[src/rtl/dmux_dispatch_ctrl_if.sv]
// Bundle of the dispatch controller's input handshake, channel side and status signals.
// The slave modport is the controller's view; master is the driving environment.
interface dmux_dispatch_ctrl_if #(
  parameter int DATA_W = 8
);
  logic              in_valid;
  logic              in_ready;
  logic [DATA_W-1:0] in_data;
  logic              mode;
  logic [2:0]        dest;
  logic [7:0]        ch_ready;
  logic [7:0]        out_valid;
  logic [DATA_W-1:0] out_data;
  logic [2:0]        sel;
  logic              busy;
  logic [7:0]        drop_cnt;

  modport slave (
    input  in_valid, in_data, mode, dest, ch_ready,
    output in_ready, out_valid, out_data, sel, busy, drop_cnt
  );

  modport master (
    output in_valid, in_data, mode, dest, ch_ready,
    input  in_ready, out_valid, out_data, sel, busy, drop_cnt
  );
endinterface

[src/rtl/dmux_dispatch_ctrl.sv]
// One-word dispatch controller for a 1-to-8 demux: round-robin or directed routing,
// per-word timeout with saturating drop counter. Optional macro DMUX_SKIP_EN.
module dmux_dispatch_ctrl #(
  parameter int DATA_W   = 8,
  parameter int HOLD_MAX = 15
) (
  input logic                clk,
  input logic                rst,
  dmux_dispatch_ctrl_if.slave bus
);

  typedef enum logic {IDLE, HOLD} state_t;

  state_t            state, state_nxt;
  logic [2:0]        sel_q, sel_nxt;
  logic [2:0]        rr_ptr, rr_nxt;
  logic [7:0]        wait_cnt, wait_nxt;
  logic [7:0]        drop_q, drop_nxt;
  logic [DATA_W-1:0] data_q, data_nxt;
  logic              held_rr, held_rr_nxt;

  logic       sel_ready;
  logic       xfer;
  logic       timeout;
  logic       accept;
  logic [2:0] next_rr;
  logic [2:0] rr_target;

`ifdef DMUX_SKIP_EN
  // First ready channel scanning circularly from start; falls back to start itself.
  function automatic logic [2:0] skip_target(input logic [2:0] start, input logic [7:0] rdy);
    logic [2:0] idx;
    skip_target = start;
    for (int i = 7; i >= 0; i--) begin
      idx = start + 3'(i);
      if (rdy[idx]) skip_target = idx;
    end
  endfunction
`endif

  assign sel_ready = bus.ch_ready[sel_q];
  assign xfer      = (state == HOLD) & sel_ready;
  assign timeout   = (state == HOLD) & ~sel_ready & (wait_cnt == 8'(HOLD_MAX - 1));
  assign accept    = bus.in_valid & bus.in_ready;
  assign next_rr   = ((xfer | timeout) & held_rr) ? sel_q + 3'd1 : rr_ptr;

`ifdef DMUX_SKIP_EN
  assign rr_target = skip_target(next_rr, bus.ch_ready);
`else
  assign rr_target = next_rr;
`endif

  assign bus.in_ready  = (state == IDLE) | xfer;
  assign bus.out_valid = (state == HOLD) ? (8'b1 << sel_q) : 8'b0;
  assign bus.out_data  = data_q;
  assign bus.sel       = sel_q;
  assign bus.busy      = (state == HOLD);
  assign bus.drop_cnt  = drop_q;

  always_ff @(posedge clk) begin
    if (rst) begin
      state    <= IDLE;
      sel_q    <= 3'd0;
      rr_ptr   <= 3'd0;
      wait_cnt <= 8'd0;
      drop_q   <= 8'd0;
      data_q   <= '0;
      held_rr  <= 1'b0;
    end else begin
      state    <= state_nxt;
      sel_q    <= sel_nxt;
      rr_ptr   <= rr_nxt;
      wait_cnt <= wait_nxt;
      drop_q   <= drop_nxt;
      data_q   <= data_nxt;
      held_rr  <= held_rr_nxt;
    end
  end

  // An accept takes priority; it can only coincide with a transfer, never a drop.
  always_comb begin
    state_nxt   = state;
    sel_nxt     = sel_q;
    rr_nxt      = next_rr;
    wait_nxt    = wait_cnt;
    drop_nxt    = drop_q;
    data_nxt    = data_q;
    held_rr_nxt = held_rr;
    if (accept) begin
      state_nxt   = HOLD;
      data_nxt    = bus.in_data;
      wait_nxt    = 8'd0;
      sel_nxt     = bus.mode ? bus.dest : rr_target;
      held_rr_nxt = ~bus.mode;
    end else if (xfer) begin
      state_nxt = IDLE;
    end else if (timeout) begin
      state_nxt = IDLE;
      drop_nxt  = (drop_q == 8'hFF) ? drop_q : drop_q + 8'd1;
    end else if (state == HOLD) begin
      wait_nxt = wait_cnt + 8'd1;
    end
  end

endmodule

[src/flat_wrapper.sv]
// flat-port wrapper written by rule: the top's interface ports become plain ports
module dmux_dispatch_ctrl_flat 
#(
  parameter int DATA_W   = 8,
  parameter int HOLD_MAX = 15
)
  (clk, rst, bus_in_valid, bus_in_data, bus_mode, bus_dest, bus_ch_ready, bus_in_ready, bus_out_valid, bus_out_data, bus_sel, bus_busy, bus_drop_cnt);
  dmux_dispatch_ctrl_if #(.DATA_W(DATA_W)) bus_i ();
  input logic clk;
  input logic rst;
  input wire logic [$bits(bus_i.in_valid)-1:0] bus_in_valid;
  input wire logic [$bits(bus_i.in_data)-1:0] bus_in_data;
  input wire logic [$bits(bus_i.mode)-1:0] bus_mode;
  input wire logic [$bits(bus_i.dest)-1:0] bus_dest;
  input wire logic [$bits(bus_i.ch_ready)-1:0] bus_ch_ready;
  output wire logic [$bits(bus_i.in_ready)-1:0] bus_in_ready;
  output wire logic [$bits(bus_i.out_valid)-1:0] bus_out_valid;
  output wire logic [$bits(bus_i.out_data)-1:0] bus_out_data;
  output wire logic [$bits(bus_i.sel)-1:0] bus_sel;
  output wire logic [$bits(bus_i.busy)-1:0] bus_busy;
  output wire logic [$bits(bus_i.drop_cnt)-1:0] bus_drop_cnt;
  assign bus_i.in_valid = bus_in_valid;
  assign bus_i.in_data = bus_in_data;
  assign bus_i.mode = bus_mode;
  assign bus_i.dest = bus_dest;
  assign bus_i.ch_ready = bus_ch_ready;
  assign bus_in_ready = bus_i.in_ready;
  assign bus_out_valid = bus_i.out_valid;
  assign bus_out_data = bus_i.out_data;
  assign bus_sel = bus_i.sel;
  assign bus_busy = bus_i.busy;
  assign bus_drop_cnt = bus_i.drop_cnt;
  dmux_dispatch_ctrl #(.DATA_W(DATA_W), .HOLD_MAX(HOLD_MAX)) u_core (.clk(clk), .rst(rst), .bus(bus_i));
endmodule
[config.mk]
export PLATFORM = asap7
export DESIGN_NAME = dmux_dispatch_ctrl_flat
export DESIGN_NICKNAME = d
export VERILOG_FILES = /design/src/rtl/dmux_dispatch_ctrl_if.sv /design/src/rtl/dmux_dispatch_ctrl.sv /design/src/flat_wrapper.sv
export SDC_FILE = /design/constraint.sdc
export NUM_CORES = 1
export LEC_CHECK = 0
export BUFFER_PORTS_ARGS = -buffer_cell BUFx2_ASAP7_75t_R
export CAP_MARGIN = 5
export CORE_MARGIN = 1
export CORE_UTILIZATION = 45
export CORNER = BC
export DETAILED_ROUTE_END_ITERATION = 7
export GPL_TIMING_DRIVEN = 0
export PLACE_DENSITY = 0.7
export SLEW_MARGIN = 0
export SYNTH_ARGS = -nofsm -noshare
export SYNTH_HDL_FRONTEND = slang
export SYNTH_SLANG_ARGS = --single-unit
[constraint.sdc]
# times in ps, capacitances in fF
create_clock -name clk -period 294 [get_ports clk]
set_clock_uncertainty 15 [all_clocks]
set_input_delay 58.8 -clock clk [delete_from_list [all_inputs] [get_ports clk]]
set_output_delay 58.8 -clock clk [all_outputs]
set_load 3 [all_outputs]
Yosys cells after proc, flatten, opt, wreduce, memory -nomap -nowiden. Index checks and enable logic that the tools add are counted.

Add/sub/neg operators: 3. Order comparisons: 1. Eq/ne operators: 2. Shift operators: 1. Multiplexer cells: 8. Bitwise operators: 14. Reduce and logical (&&, ||, !) cells: 4.

Operators with widths (number): adder 8 x 1 -> 8 bit, second input constant (2); == test 8 x 4 -> 1 bit, second input constant (1); == test 8 bit, second input constant (1); two-way mux 8 bit (1); left shift 1 x 3 -> 8 bit, first input constant (1); inverter 1 bit (7); two-way mux 3 bit (2); bitwise AND 1 bit (5); less-than comparator 3 x 4 -> 1 bit, second input constant (1); two-way mux 1 bit (4); AND reduction 4 bit (1); adder 3 x 1 -> 3 bit, second input constant (1); binary-select mux 1 bit (select 3 bit) (1); AND reduction 3 bit (1); nonzero test 3 bit (1); OR 1 bit (2); OR reduction 2 bit (1).

Register bits after elaboration: 32. Input bits: 23. Output and inout bits: 29. Word-level logic and storage cells: 40.

Longest topological paths before layout. Gate-level depths: netlist of the first run.

Depth in word-level cells: 9. Mapped depth: 10. Depth with buffers taken out: 7.

Worst setup path after synthesis of the first run. Ideal clock, no wire load.

Path type: register -> output. From: register u_core.sel_q[2] (netlist: u_core.bus.sel[2]). To: output bus_in_ready. Arrival time: 176.7 ps. Required time: 220.2 ps. Setup slack: 43.5 ps. Cell stages (with the launch flop): 9. Path buffers: 3. Cells stage by stage: DFFHQNx1 -> BUFx6f -> INVx3 -> OR4x1 -> OA211x2 -> BUFx6f -> AOI21x1 -> INVx2 -> BUFx2.

Word-level cells in the longest chain between the ends: 4.

Ends and longest elaborated chain: from (decl) (line dmux_dispatch_ctrl.sv:15) `logic [2:0] sel_q, sel_nxt;`; from (signal assigned) (line dmux_dispatch_ctrl.sv:71) `sel_q <= sel_nxt;`; binary-select mux 1 bit (select 3 bit) (line dmux_dispatch_ctrl.sv:41) `assign sel_ready = bus.ch_ready[sel_q];`; two-way mux 1 bit (not written as such) (line dmux_dispatch_ctrl.sv:41); bitwise AND 1 bit (line dmux_dispatch_ctrl.sv:42) `assign xfer = (state == HOLD) & sel_ready;`; OR 1 bit (line dmux_dispatch_ctrl.sv:53) `assign bus.in_ready = (state == IDLE) | xfer;`; to (decl) (line flat_wrapper.sv:16) `output wire logic [$bits(bus_i.in_ready)-1:0] bus_in_ready;`.

No other way between the ends. The select of a mux whose other input is x is not followed.

Worst setup path in the final report of the first run.
From: register u_core.sel_q[1] (netlist: u_core.bus.sel[1]). To: output bus_in_ready.

Same word-level chain as after synthesis.

==> results of run 1 <==
-- critical path: stages, from the launching register on --
cell and delay [ps]:
DFFHQNx1_ASAP7_75t_R 44, BUFx6f_ASAP7_75t_R 17, INVx3_ASAP7_75t_R 9, OR4x1_ASAP7_75t_R 24
OA211x2_ASAP7_75t_R 36, AOI21x1_ASAP7_75t_R 19, INVx3_ASAP7_75t_R 7, BUFx3_ASAP7_75t_R 15
-- cells in the mapped netlist (2+ instances only) --
library cell	number
NOR2x1_ASAP7_75t_R	8
OR3x1_ASAP7_75t_R	7
AO31x2_ASAP7_75t_R	8
DFFHQNx1_ASAP7_75t_R	32
AND3x1_ASAP7_75t_R	15
AOI21x1_ASAP7_75t_R	4
OR4x1_ASAP7_75t_R	6
AND5x1_ASAP7_75t_R	2
AND4x1_ASAP7_75t_R	2
AO21x1_ASAP7_75t_R	9
INVx3_ASAP7_75t_R	3
NOR3x1_ASAP7_75t_R	2
XNOR2x2_ASAP7_75t_R	2
NAND2x1_ASAP7_75t_R	13
OAI21x1_ASAP7_75t_R	2
BUFx6f_ASAP7_75t_R	6
BUFx2_ASAP7_75t_R	6
INVx1_ASAP7_75t_R	32
AND2x2_ASAP7_75t_R	12
OA211x2_ASAP7_75t_R	12
OR2x2_ASAP7_75t_R	3
OA21x2_ASAP7_75t_R	4
AO32x1_ASAP7_75t_R	12
AOI211x1_ASAP7_75t_R	2
-- stage by stage --
stage / area, um2 / hold WS (ps) / setup WS [ps] / util (%)
after floorplan: 27.15 / 19.96 / 43.50 / -
after CTS: 33.27 / 11.46 / 1.236 / 56.99
after global routing: 33.50 / 9.854 / 0.009548 / 57.39
after global placement: 32.50 / 21.25 / 10.57 / 55.67
after detailed placement: 32.50 / 22.30 / 10.93 / 55.67
final: 33.50 / 11.69 / 9.097 / 57.39
-- cell families (layout without fill, tap and decap cells) --
kind of cell           Yosys count  count (layout)
buffers and inverters           50             113
XOR/XNOR                         2               2
AND/OR/NAND/NOR                 73              73
flip-flops                      32              32
AO/OA/AOI/OAI                   56              56
-- area by class of cell --
cell class	count	area [um2]
multi-input cells	131	14.62
fillers	358	24.87
repair buffers	58	4.330
well taps	56	1.633
inverters	36	1.691
clock buffers	7	0.6707
clock inverters	1	0.07290
plain buffers	11	1.152
flip-flops and latches	32	9.331
-- flip-flops by register name, summed over array words and instances (netlist names) --
register / flops
u_core.bus.drop_cnt: 8
u_core.bus.out_data: 8
u_core.wait_cnt: 8
u_core.bus.sel: 3
u_core.rr_ptr: 3
u_core.bus.busy: 1
u_core.held_rr: 1
-- per-layer routing --
metal	up-vias	routed length [um]	GRT usage, %
M7	-	0	0
M6	0	0	0
M5	0	20	2.331
M4	24	44	2.699
M3	102	250	13.20
M2	1138	229	15.90
M1	867	-	-
-- worst paths after layout --
check	depth (start not counted)	to	slack, ps	from
setup reg to reg	10	u_core.bus.drop_cnt[7]	31	u_core.bus.sel[1]
setup / recovery	7	bus_in_ready	9	u_core.bus.sel[1]
hold reg to reg	1	u_core.bus.drop_cnt[7]	22	u_core.bus.drop_cnt[7]
hold / removal	2	u_core.bus.drop_cnt[7]	12	rst
-- power by group through the flow --
stage	combinational, mW	clock (mW)	sequential, mW
final	0.0741	0.111	0.172
after global placement	0.0739	0	0.179
after global routing	0.0774	0.118	0.173
after floorplan	0.0558	0	0.179
after CTS	0.0748	0.112	0.172
after detailed placement	0.0742	0	0.179
-- timing repair --
action / CTS / global route
setup buffers: 1 / 5
gates resized for setup: 1 / 1
setup endpoints to repair: 1 / 1
pin swaps: 0 / 3
cloned: 0 / 1
==> summary.json, run 1 <==
{
  "final_layout": {
    "mostFrequentLayoutCells": "62 x BUFx2_ASAP7_75t_R, 32 x INVx1_ASAP7_75t_R, 32 x DFFHQNx1_ASAP7_75t_R",
    "leading_cell_type_in_the_layout_fill_and_taps_excluded": "BUFx2_ASAP7_75t_R",
    "antennaDiodeCount": 0,
    "final_layout_size_suffix_gt1_share_pct": 45.29,
    "finalNonFillerCells": 332,
    "nets": 298,
    "synthToLayoutAreaGrowth_pct": 23.42
  },
  "synthesis": {
    "syn_nets": 236,
    "synth-seq-area-share_pct": 34.37,
    "synth_xor_xnor_area_share_pct": 1.182,
    "synth_warnings": 1,
    "synth_compound_area_share_pct": 27.39,
    "yosys-top-cells-area": "DFFHQNx1_ASAP7_75t_R 34%, AO31x2_ASAP7_75t_R 6.9%, AO32x1_ASAP7_75t_R 5.2%",
    "ys_seq_elements": 32,
    "yosys.area.top_type": "DFFHQNx1_ASAP7_75t_R",
    "post_synth_and_or_nand_nor_area_fraction_pct": 25.30,
    "syn_area_um2": 27.15,
    "synthFlopType": "DFFHQNx1_ASAP7_75t_R",
    "largest_family_of_logic_cells_by_synthesized_area": "compound AO/OA/AOI/OAI gates",
    "synth_top_area_share_pct": 34.37,
    "post_synth_num_cell_types": 33,
    "average_cell_area_after_synthesis_um2": 0.1275,
    "synth-async-reset-ratio_pct": 0,
    "syn-instance-count": 213,
    "yosys.area_share.adder_pct": 0
  },
  "hold_path": {
    "holdCritPathClass": "primary input to register"
  },
  "cts": {
    "clock_path_buffers": 2,
    "clock_sink_count": 32,
    "cts_hold_buf": 0,
    "clk_pin_slew_worst_paths_ps": 24,
    "clockRootBuffer": "BUFx2_ASAP7_75t_R",
    "htree_num_levels": 2,
    "cts_buffers": 5,
    "clock_latency_reported_for_the_late_side_of_the_worst_skew_pair_ps": 37,
    "tritoncts": "done"
  },
  "routing": {
    "post_drt_via_cell_ratio": 6.419,
    "route.vias.total": 2131,
    "detail_route.drc_violations": 0,
    "post_drt_wl_per_cell_um": 1.639,
    "drt_iter0_markers": 25,
    "route.final.wire_length_um": 544,
    "drt_first_pass_iters": 4,
    "remaining_antenna_violation_count": 0
  },
  "placed_design": {
    "placement.io_buffers": 51,
    "numPlacedInstances": 320,
    "finalWeightedCongestion": 0.5247,
    "detailedPlacementHpwl_um": 411.1
  },
  "pwr": {
    "cell_internal_pwr_uw": 256.7,
    "clockPowerShare_pct": 31.0,
    "p_comb_share_pct": 20.8,
    "power.share.sequential_pct": 48.3,
    "p_switching_uw": 100.5,
    "sw_frac_of_total_pct": 28.14,
    "p_total_uw": 357.2,
    "leakage_nw": 21.13,
    "power_density_mw_per_mm2": 10660,
    "peakVddDrop_uv": 1974
  },
  "flow_run": {
    "timing.max_cap.violations": 0
  },
  "sta": {
    "max_freq_ghz": 3.510,
    "relSlewSlack_pct": 69.90,
    "min_period_over_period_pct": 96.91,
    "setup_tns_ps": 0,
    "setup-violations-final": 0,
    "final.min_clock_period_ps": 284.9,
    "final-hold-violation-count": 0,
    "setup_repair_after_global_routing_missed_its_margin": "no",
    "timing_worst_slew_pin_value_ps": 96.33,
    "slew_violations": 0
  },
  "die": {
    "die_height_um": 9.767,
    "core-area_um2": 58.38,
    "placement_rows": 28,
    "die_w_um": 9.767,
    "area_of_the_die_um2": 95.39,
    "pin_count": 52,
    "initial_utilization_pct": 46.50
  },
  "critical_path": {
    "critPathArrivalTime_ps": 211,
    "setup.worst_path.class": "register to output pin",
    "cp.required_ps": 220,
    "critPathMaxFanout": 8,
    "crit_path_end_kind": "output pin",
    "worst_setup_path_start_kind": "register"
  },
  "outcome": {
    "outcome": "finished clean"
  },
  "grt": {
    "grt_overflow_total": 0,
    "first_global_vias": 1972,
    "grt.total_usage_pct": 6.986,
    "wire_length_of_the_first_global_routing_pass_um": 875,
    "grt_start_max_net_pins": 12
  }
}
(Power assumes the default switching activity.)
==> run 2, diff against run 1 <==
--- a/config.mk
+++ b/config.mk
@@ -5,6 +5,7 @@
 export SDC_FILE = /design/constraint.sdc
 export NUM_CORES = 1
 export LEC_CHECK = 0
+export ABC_CLOCK_PERIOD_IN_PS = 260
 export BUFFER_PORTS_ARGS = -buffer_cell BUFx2_ASAP7_75t_R
 export CAP_MARGIN = 5
 export CORE_MARGIN = 1
@@ -12,7 +13,7 @@
 export CORNER = BC
 export DETAILED_ROUTE_END_ITERATION = 7
 export GPL_TIMING_DRIVEN = 0
-export PLACE_DENSITY = 0.7
+export PLACE_DENSITY = 0.73
 export SLEW_MARGIN = 0
 export SYNTH_ARGS = -nofsm -noshare
 export SYNTH_HDL_FRONTEND = slang
==> constraint.sdc (replaced) <==
# times in ps, capacitances in fF
create_clock -name clk -period 260 [get_ports clk]
set_clock_uncertainty 15 [all_clocks]
set_input_delay 52 -clock clk [delete_from_list [all_inputs] [get_ports clk]]
set_output_delay 52 -clock clk [all_outputs]
set_load 3 [all_outputs]
==> summary.json, run 2 (synthesis results as in run 1) <==
{
  "placed_design": {
    "placement.io_buffers": {"value": 51, "change": "unchanged"},
    "numPlacedInstances": {"value": 320, "change": "unchanged"},
    "placedInstanceArea": {"value": 32.50, "unit": "um2", "change": "unchanged"},
    "finalWeightedCongestion": {"value": 0.5168, "change": "-1.5%"},
    "pre_cts_slack": {"value": -8.797, "unit": "ps", "change": "-19.73 ps"},
    "detailedPlacementHpwl": {"value": 418.5, "unit": "um", "change": "+1.8%"}
  },
  "critical_path": {
    "worst_setup_path_start_kind": "register",
    "critPathMaxFanout": {"value": 5, "change": "-3"},
    "cp.required": {"value": 193, "unit": "ps", "change": "-27 ps"},
    "setup.worst_path.class": "register to output pin",
    "crit_path_end_kind": "output pin",
    "r2r_start": "u_core.bus.sel[1]",
    "critPathArrivalTime": {"value": 195, "unit": "ps", "change": "-16 ps"},
    "critical_register_to_register_path_endpoint": "u_core.wait_cnt[1]",
    "reg2regPathDepth": {"value": 8, "change": "-2"},
    "setup.reg_to_reg.worst_slack": {"value": 5, "unit": "ps", "change": "-26 ps"}
  },
  "final_layout": {
    "sequential_cell_area": {"value": 9.331, "unit": "um2", "change": "unchanged"},
    "multi_input_area": {"value": 14.62, "unit": "um2", "change": "unchanged"},
    "mostFrequentLayoutCells": "61 x BUFx2_ASAP7_75t_R, 32 x INVx1_ASAP7_75t_R, 32 x DFFHQNx1_ASAP7_75t_R",
    "n_fill_cell": {"value": 339, "change": "-5.3%"},
    "final_design_area_no_fill": {"value": 34.15, "unit": "um2", "change": "+1.9%"},
    "leading_cell_type_in_the_layout_fill_and_taps_excluded": "BUFx2_ASAP7_75t_R",
    "final_layout_size_suffix_gt1_share": {"value": 46.26, "unit": "%", "change": "+0.97 points"},
    "nets": {"value": 303, "change": "+1.7%"},
    "antennaDiodeCount": {"value": 0, "change": "unchanged"},
    "finalNonFillerCells": {"value": 337, "change": "+1.5%"},
    "synthToLayoutAreaGrowth_pct": 25.78
  },
  "sta": {
    "final.min_clock_period_ps": 261.7,
    "fin_hold_ws": {"value": 5.289, "unit": "ps", "change": "-6.396 ps"},
    "final.setup.worst_slack": {"value": -1.682, "unit": "ps", "change": "-10.78 ps"},
    "final-hold-violation-count": {"value": 0, "change": "unchanged"},
    "setup_repair_after_global_routing_missed_its_margin": "yes",
    "setup-violations-final": {"value": 1, "change": "+1"},
    "slew_violations": {"value": 0, "change": "unchanged"},
    "relSlewSlack": {"value": 69.53, "unit": "%", "change": "-0.37 points"},
    "max_freq_ghz": 3.821,
    "timing_worst_slew_pin_value": {"value": 97.52, "unit": "ps", "change": "+1.190 ps"},
    "min_period_over_period_pct": 100.6
  },
  "cts": {
    "clock_latency_reported_for_the_late_side_of_the_worst_skew_pair": {"value": 39, "unit": "ps", "change": "about the same"},
    "clock_path_buffers": {"value": 2, "change": "unchanged"},
    "htree_num_levels": {"value": 2, "change": "unchanged"},
    "clockRootBuffer": "BUFx2_ASAP7_75t_R",
    "clk_pin_slew_worst_paths": {"value": 26, "unit": "ps", "change": "+2 ps"},
    "cts_buffers": {"value": 5, "change": "unchanged"},
    "tritoncts": "done",
    "clock_sink_count": {"value": 32, "change": "unchanged"},
    "cts_hold_buf": {"value": 0, "change": "unchanged"}
  },
  "pwr": {
    "clockPowerShare": {"value": 30.5, "unit": "%", "change": "-0.5 points"},
    "p_total": {"value": 410.5, "unit": "uW", "change": "+15%"},
    "cell_internal_pwr": {"value": 294.6, "unit": "uW", "change": "+15%"},
    "peakVddDrop": {"value": 2582, "unit": "uV", "change": "+31%"},
    "power.share.sequential": {"value": 47.5, "unit": "%", "change": "-0.8 points"},
    "sw_frac_of_total": {"value": 28.22, "unit": "%", "change": "+0.081 points"},
    "p_comb_share": {"value": 22.0, "unit": "%", "change": "+1.2 points"},
    "power_density": {"value": 12020, "unit": "mW/mm2", "change": "+13%"},
    "p_switching": {"value": 115.8, "unit": "uW", "change": "+15%"},
    "leakage": {"value": 21.95, "unit": "nW", "change": "+3.9%"}
  },
  "outcome": {
    "failed_checks": "setup timing",
    "outcome": "finished with violations"
  },
  "die": {
    "initial_utilization": {"value": 46.50, "unit": "%", "change": "unchanged"},
    "placement_rows": {"value": 28, "change": "unchanged"},
    "area_of_the_die": {"value": 95.39, "unit": "um2", "change": "unchanged"},
    "die_w": {"value": 9.767, "unit": "um", "change": "unchanged"},
    "die_height": {"value": 9.767, "unit": "um", "change": "unchanged"},
    "core-area": {"value": 58.38, "unit": "um2", "change": "unchanged"},
    "pin_count": {"value": 52, "change": "unchanged"}
  },
  "routing": {
    "drt_iter0_markers": {"value": 33, "change": "+32%"},
    "drt_first_pass_iters": {"value": 3, "change": "-1"},
    "route.final.wire_length": {"value": 566, "unit": "um", "change": "+4.0%"},
    "remaining_antenna_violation_count": {"value": 0, "change": "unchanged"},
    "post_drt_via_cell_ratio": {"value": 6.276, "change": "-2.2%"},
    "post_drt_wl_per_cell": {"value": 1.680, "unit": "um", "change": "+2.5%"},
    "detail_route.drc_violations": {"value": 0, "change": "unchanged"},
    "route.vias.total": {"value": 2115, "change": "-0.75%"}
  },
  "hold_path": {
    "min-delay-start": "rst",
    "holdPathEnd": "u_core.bus.drop_cnt[7]",
    "min_delay_path_depth": {"value": 2, "change": "unchanged"},
    "holdCritPathClass": "primary input to register"
  },
  "grt": {
    "grt_start_max_net_pins": {"value": 11, "change": "-1"},
    "wire_length_of_the_first_global_routing_pass": {"value": 927, "unit": "um", "change": "+5.9%"},
    "grt.total_usage": {"value": 7.350, "unit": "%", "change": "+0.36 points"},
    "grt_overflow_total": {"value": 0, "change": "unchanged"},
    "first_global_vias": {"value": 2100, "change": "+6.5%"}
  },
  "flow_run": {
    "timing.max_cap.violations": {"value": 0, "change": "unchanged"}
  }
}
## run 2: changes by cell type in the layout (fill, tap and decap cells not counted), sizes merged
cell / change
BUF: +5
## run 2: cell type report
cell class                      count  share of cell area, %
Multi-Input combinational cell    131                  42.83
Sequential cell                    32                  27.33
Timing Repair Buffer               63                  14.35
Inverter                           36                  5.167
Tap cell                           56                  4.782
Buffer                             11                  3.373
Clock buffer                        7                  1.964
Clock inverter                      1                 0.2135
## run 2: metrics by stage
| stage | setup TNS [ps] | util (%) |
|---|---|---|
| after floorplan | 0 | - |
| after global placement | -9.544 | 55.67 |
| after detailed placement | -8.797 | 55.67 |
| after CTS | -1.976 | 58.09 |
| after global routing | -7.706 | 58.49 |
| final | -1.682 | 58.49 |
## run 2: per-layer routing
metal / routed length, um / global-route usage [%] / share of wire, %
M6: 0 / 0 / 0
M5: 21 / 2.463 / 3.7
M4: 44 / 2.615 / 7.8
M3: 270 / 14.40 / 48
M7: 0 / 0 / 0
M2: 230 / 16.29 / 41
## run 2: worst max-delay path by stage
| stage | from | to | cells after the start |
|---|---|---|---|
| detailed placement | u_core.bus.sel[1] | bus_in_ready | 9 |
| floorplan | u_core.bus.sel[1] | u_core.wait_cnt[1] | 8 |
| global route | u_core.bus.sel[1] | bus_in_ready | 7 |
| finish | u_core.bus.sel[2] | bus_in_ready | 7 |
| global placement | u_core.bus.sel[1] | bus_in_ready | 9 |
| CTS | u_core.bus.sel[2] | bus_in_ready | 7 |
## run 2: worst max-delay path: stages, from the launching register on
cell                  delay, ps
DFFHQNx1_ASAP7_75t_R         42
BUFx6f_ASAP7_75t_R           16
INVx4_ASAP7_75t_R             5
OR4x1_ASAP7_75t_R            24
OA211x2_ASAP7_75t_R          30
AOI21x1_ASAP7_75t_R          16
INVx3_ASAP7_75t_R             8
BUFx6f_ASAP7_75t_R           14
## run 2: what timing repair did
| action | CTS | global route |
|---|---|---|
| endpoints found under the setup margin | 1 | 4 |
| gates resized for setup | 9 | 0 |
| cloned | 0 | 0 |
| pin swaps | 3 | 2 |
| setup buffers | 10 | 3 |
| hold endpoints to repair | 0 | 0 |
## run 2: power by group through the flow
stage	clock network, mW	logic, mW	registers, mW
finish	0.125	0.0902	0.195
global route	0.132	0.0937	0.195
CTS	0.127	0.0890	0.195
floorplan	0	0.0631	0.202
global placement	0	0.0835	0.202
detailed placement	0	0.0840	0.202
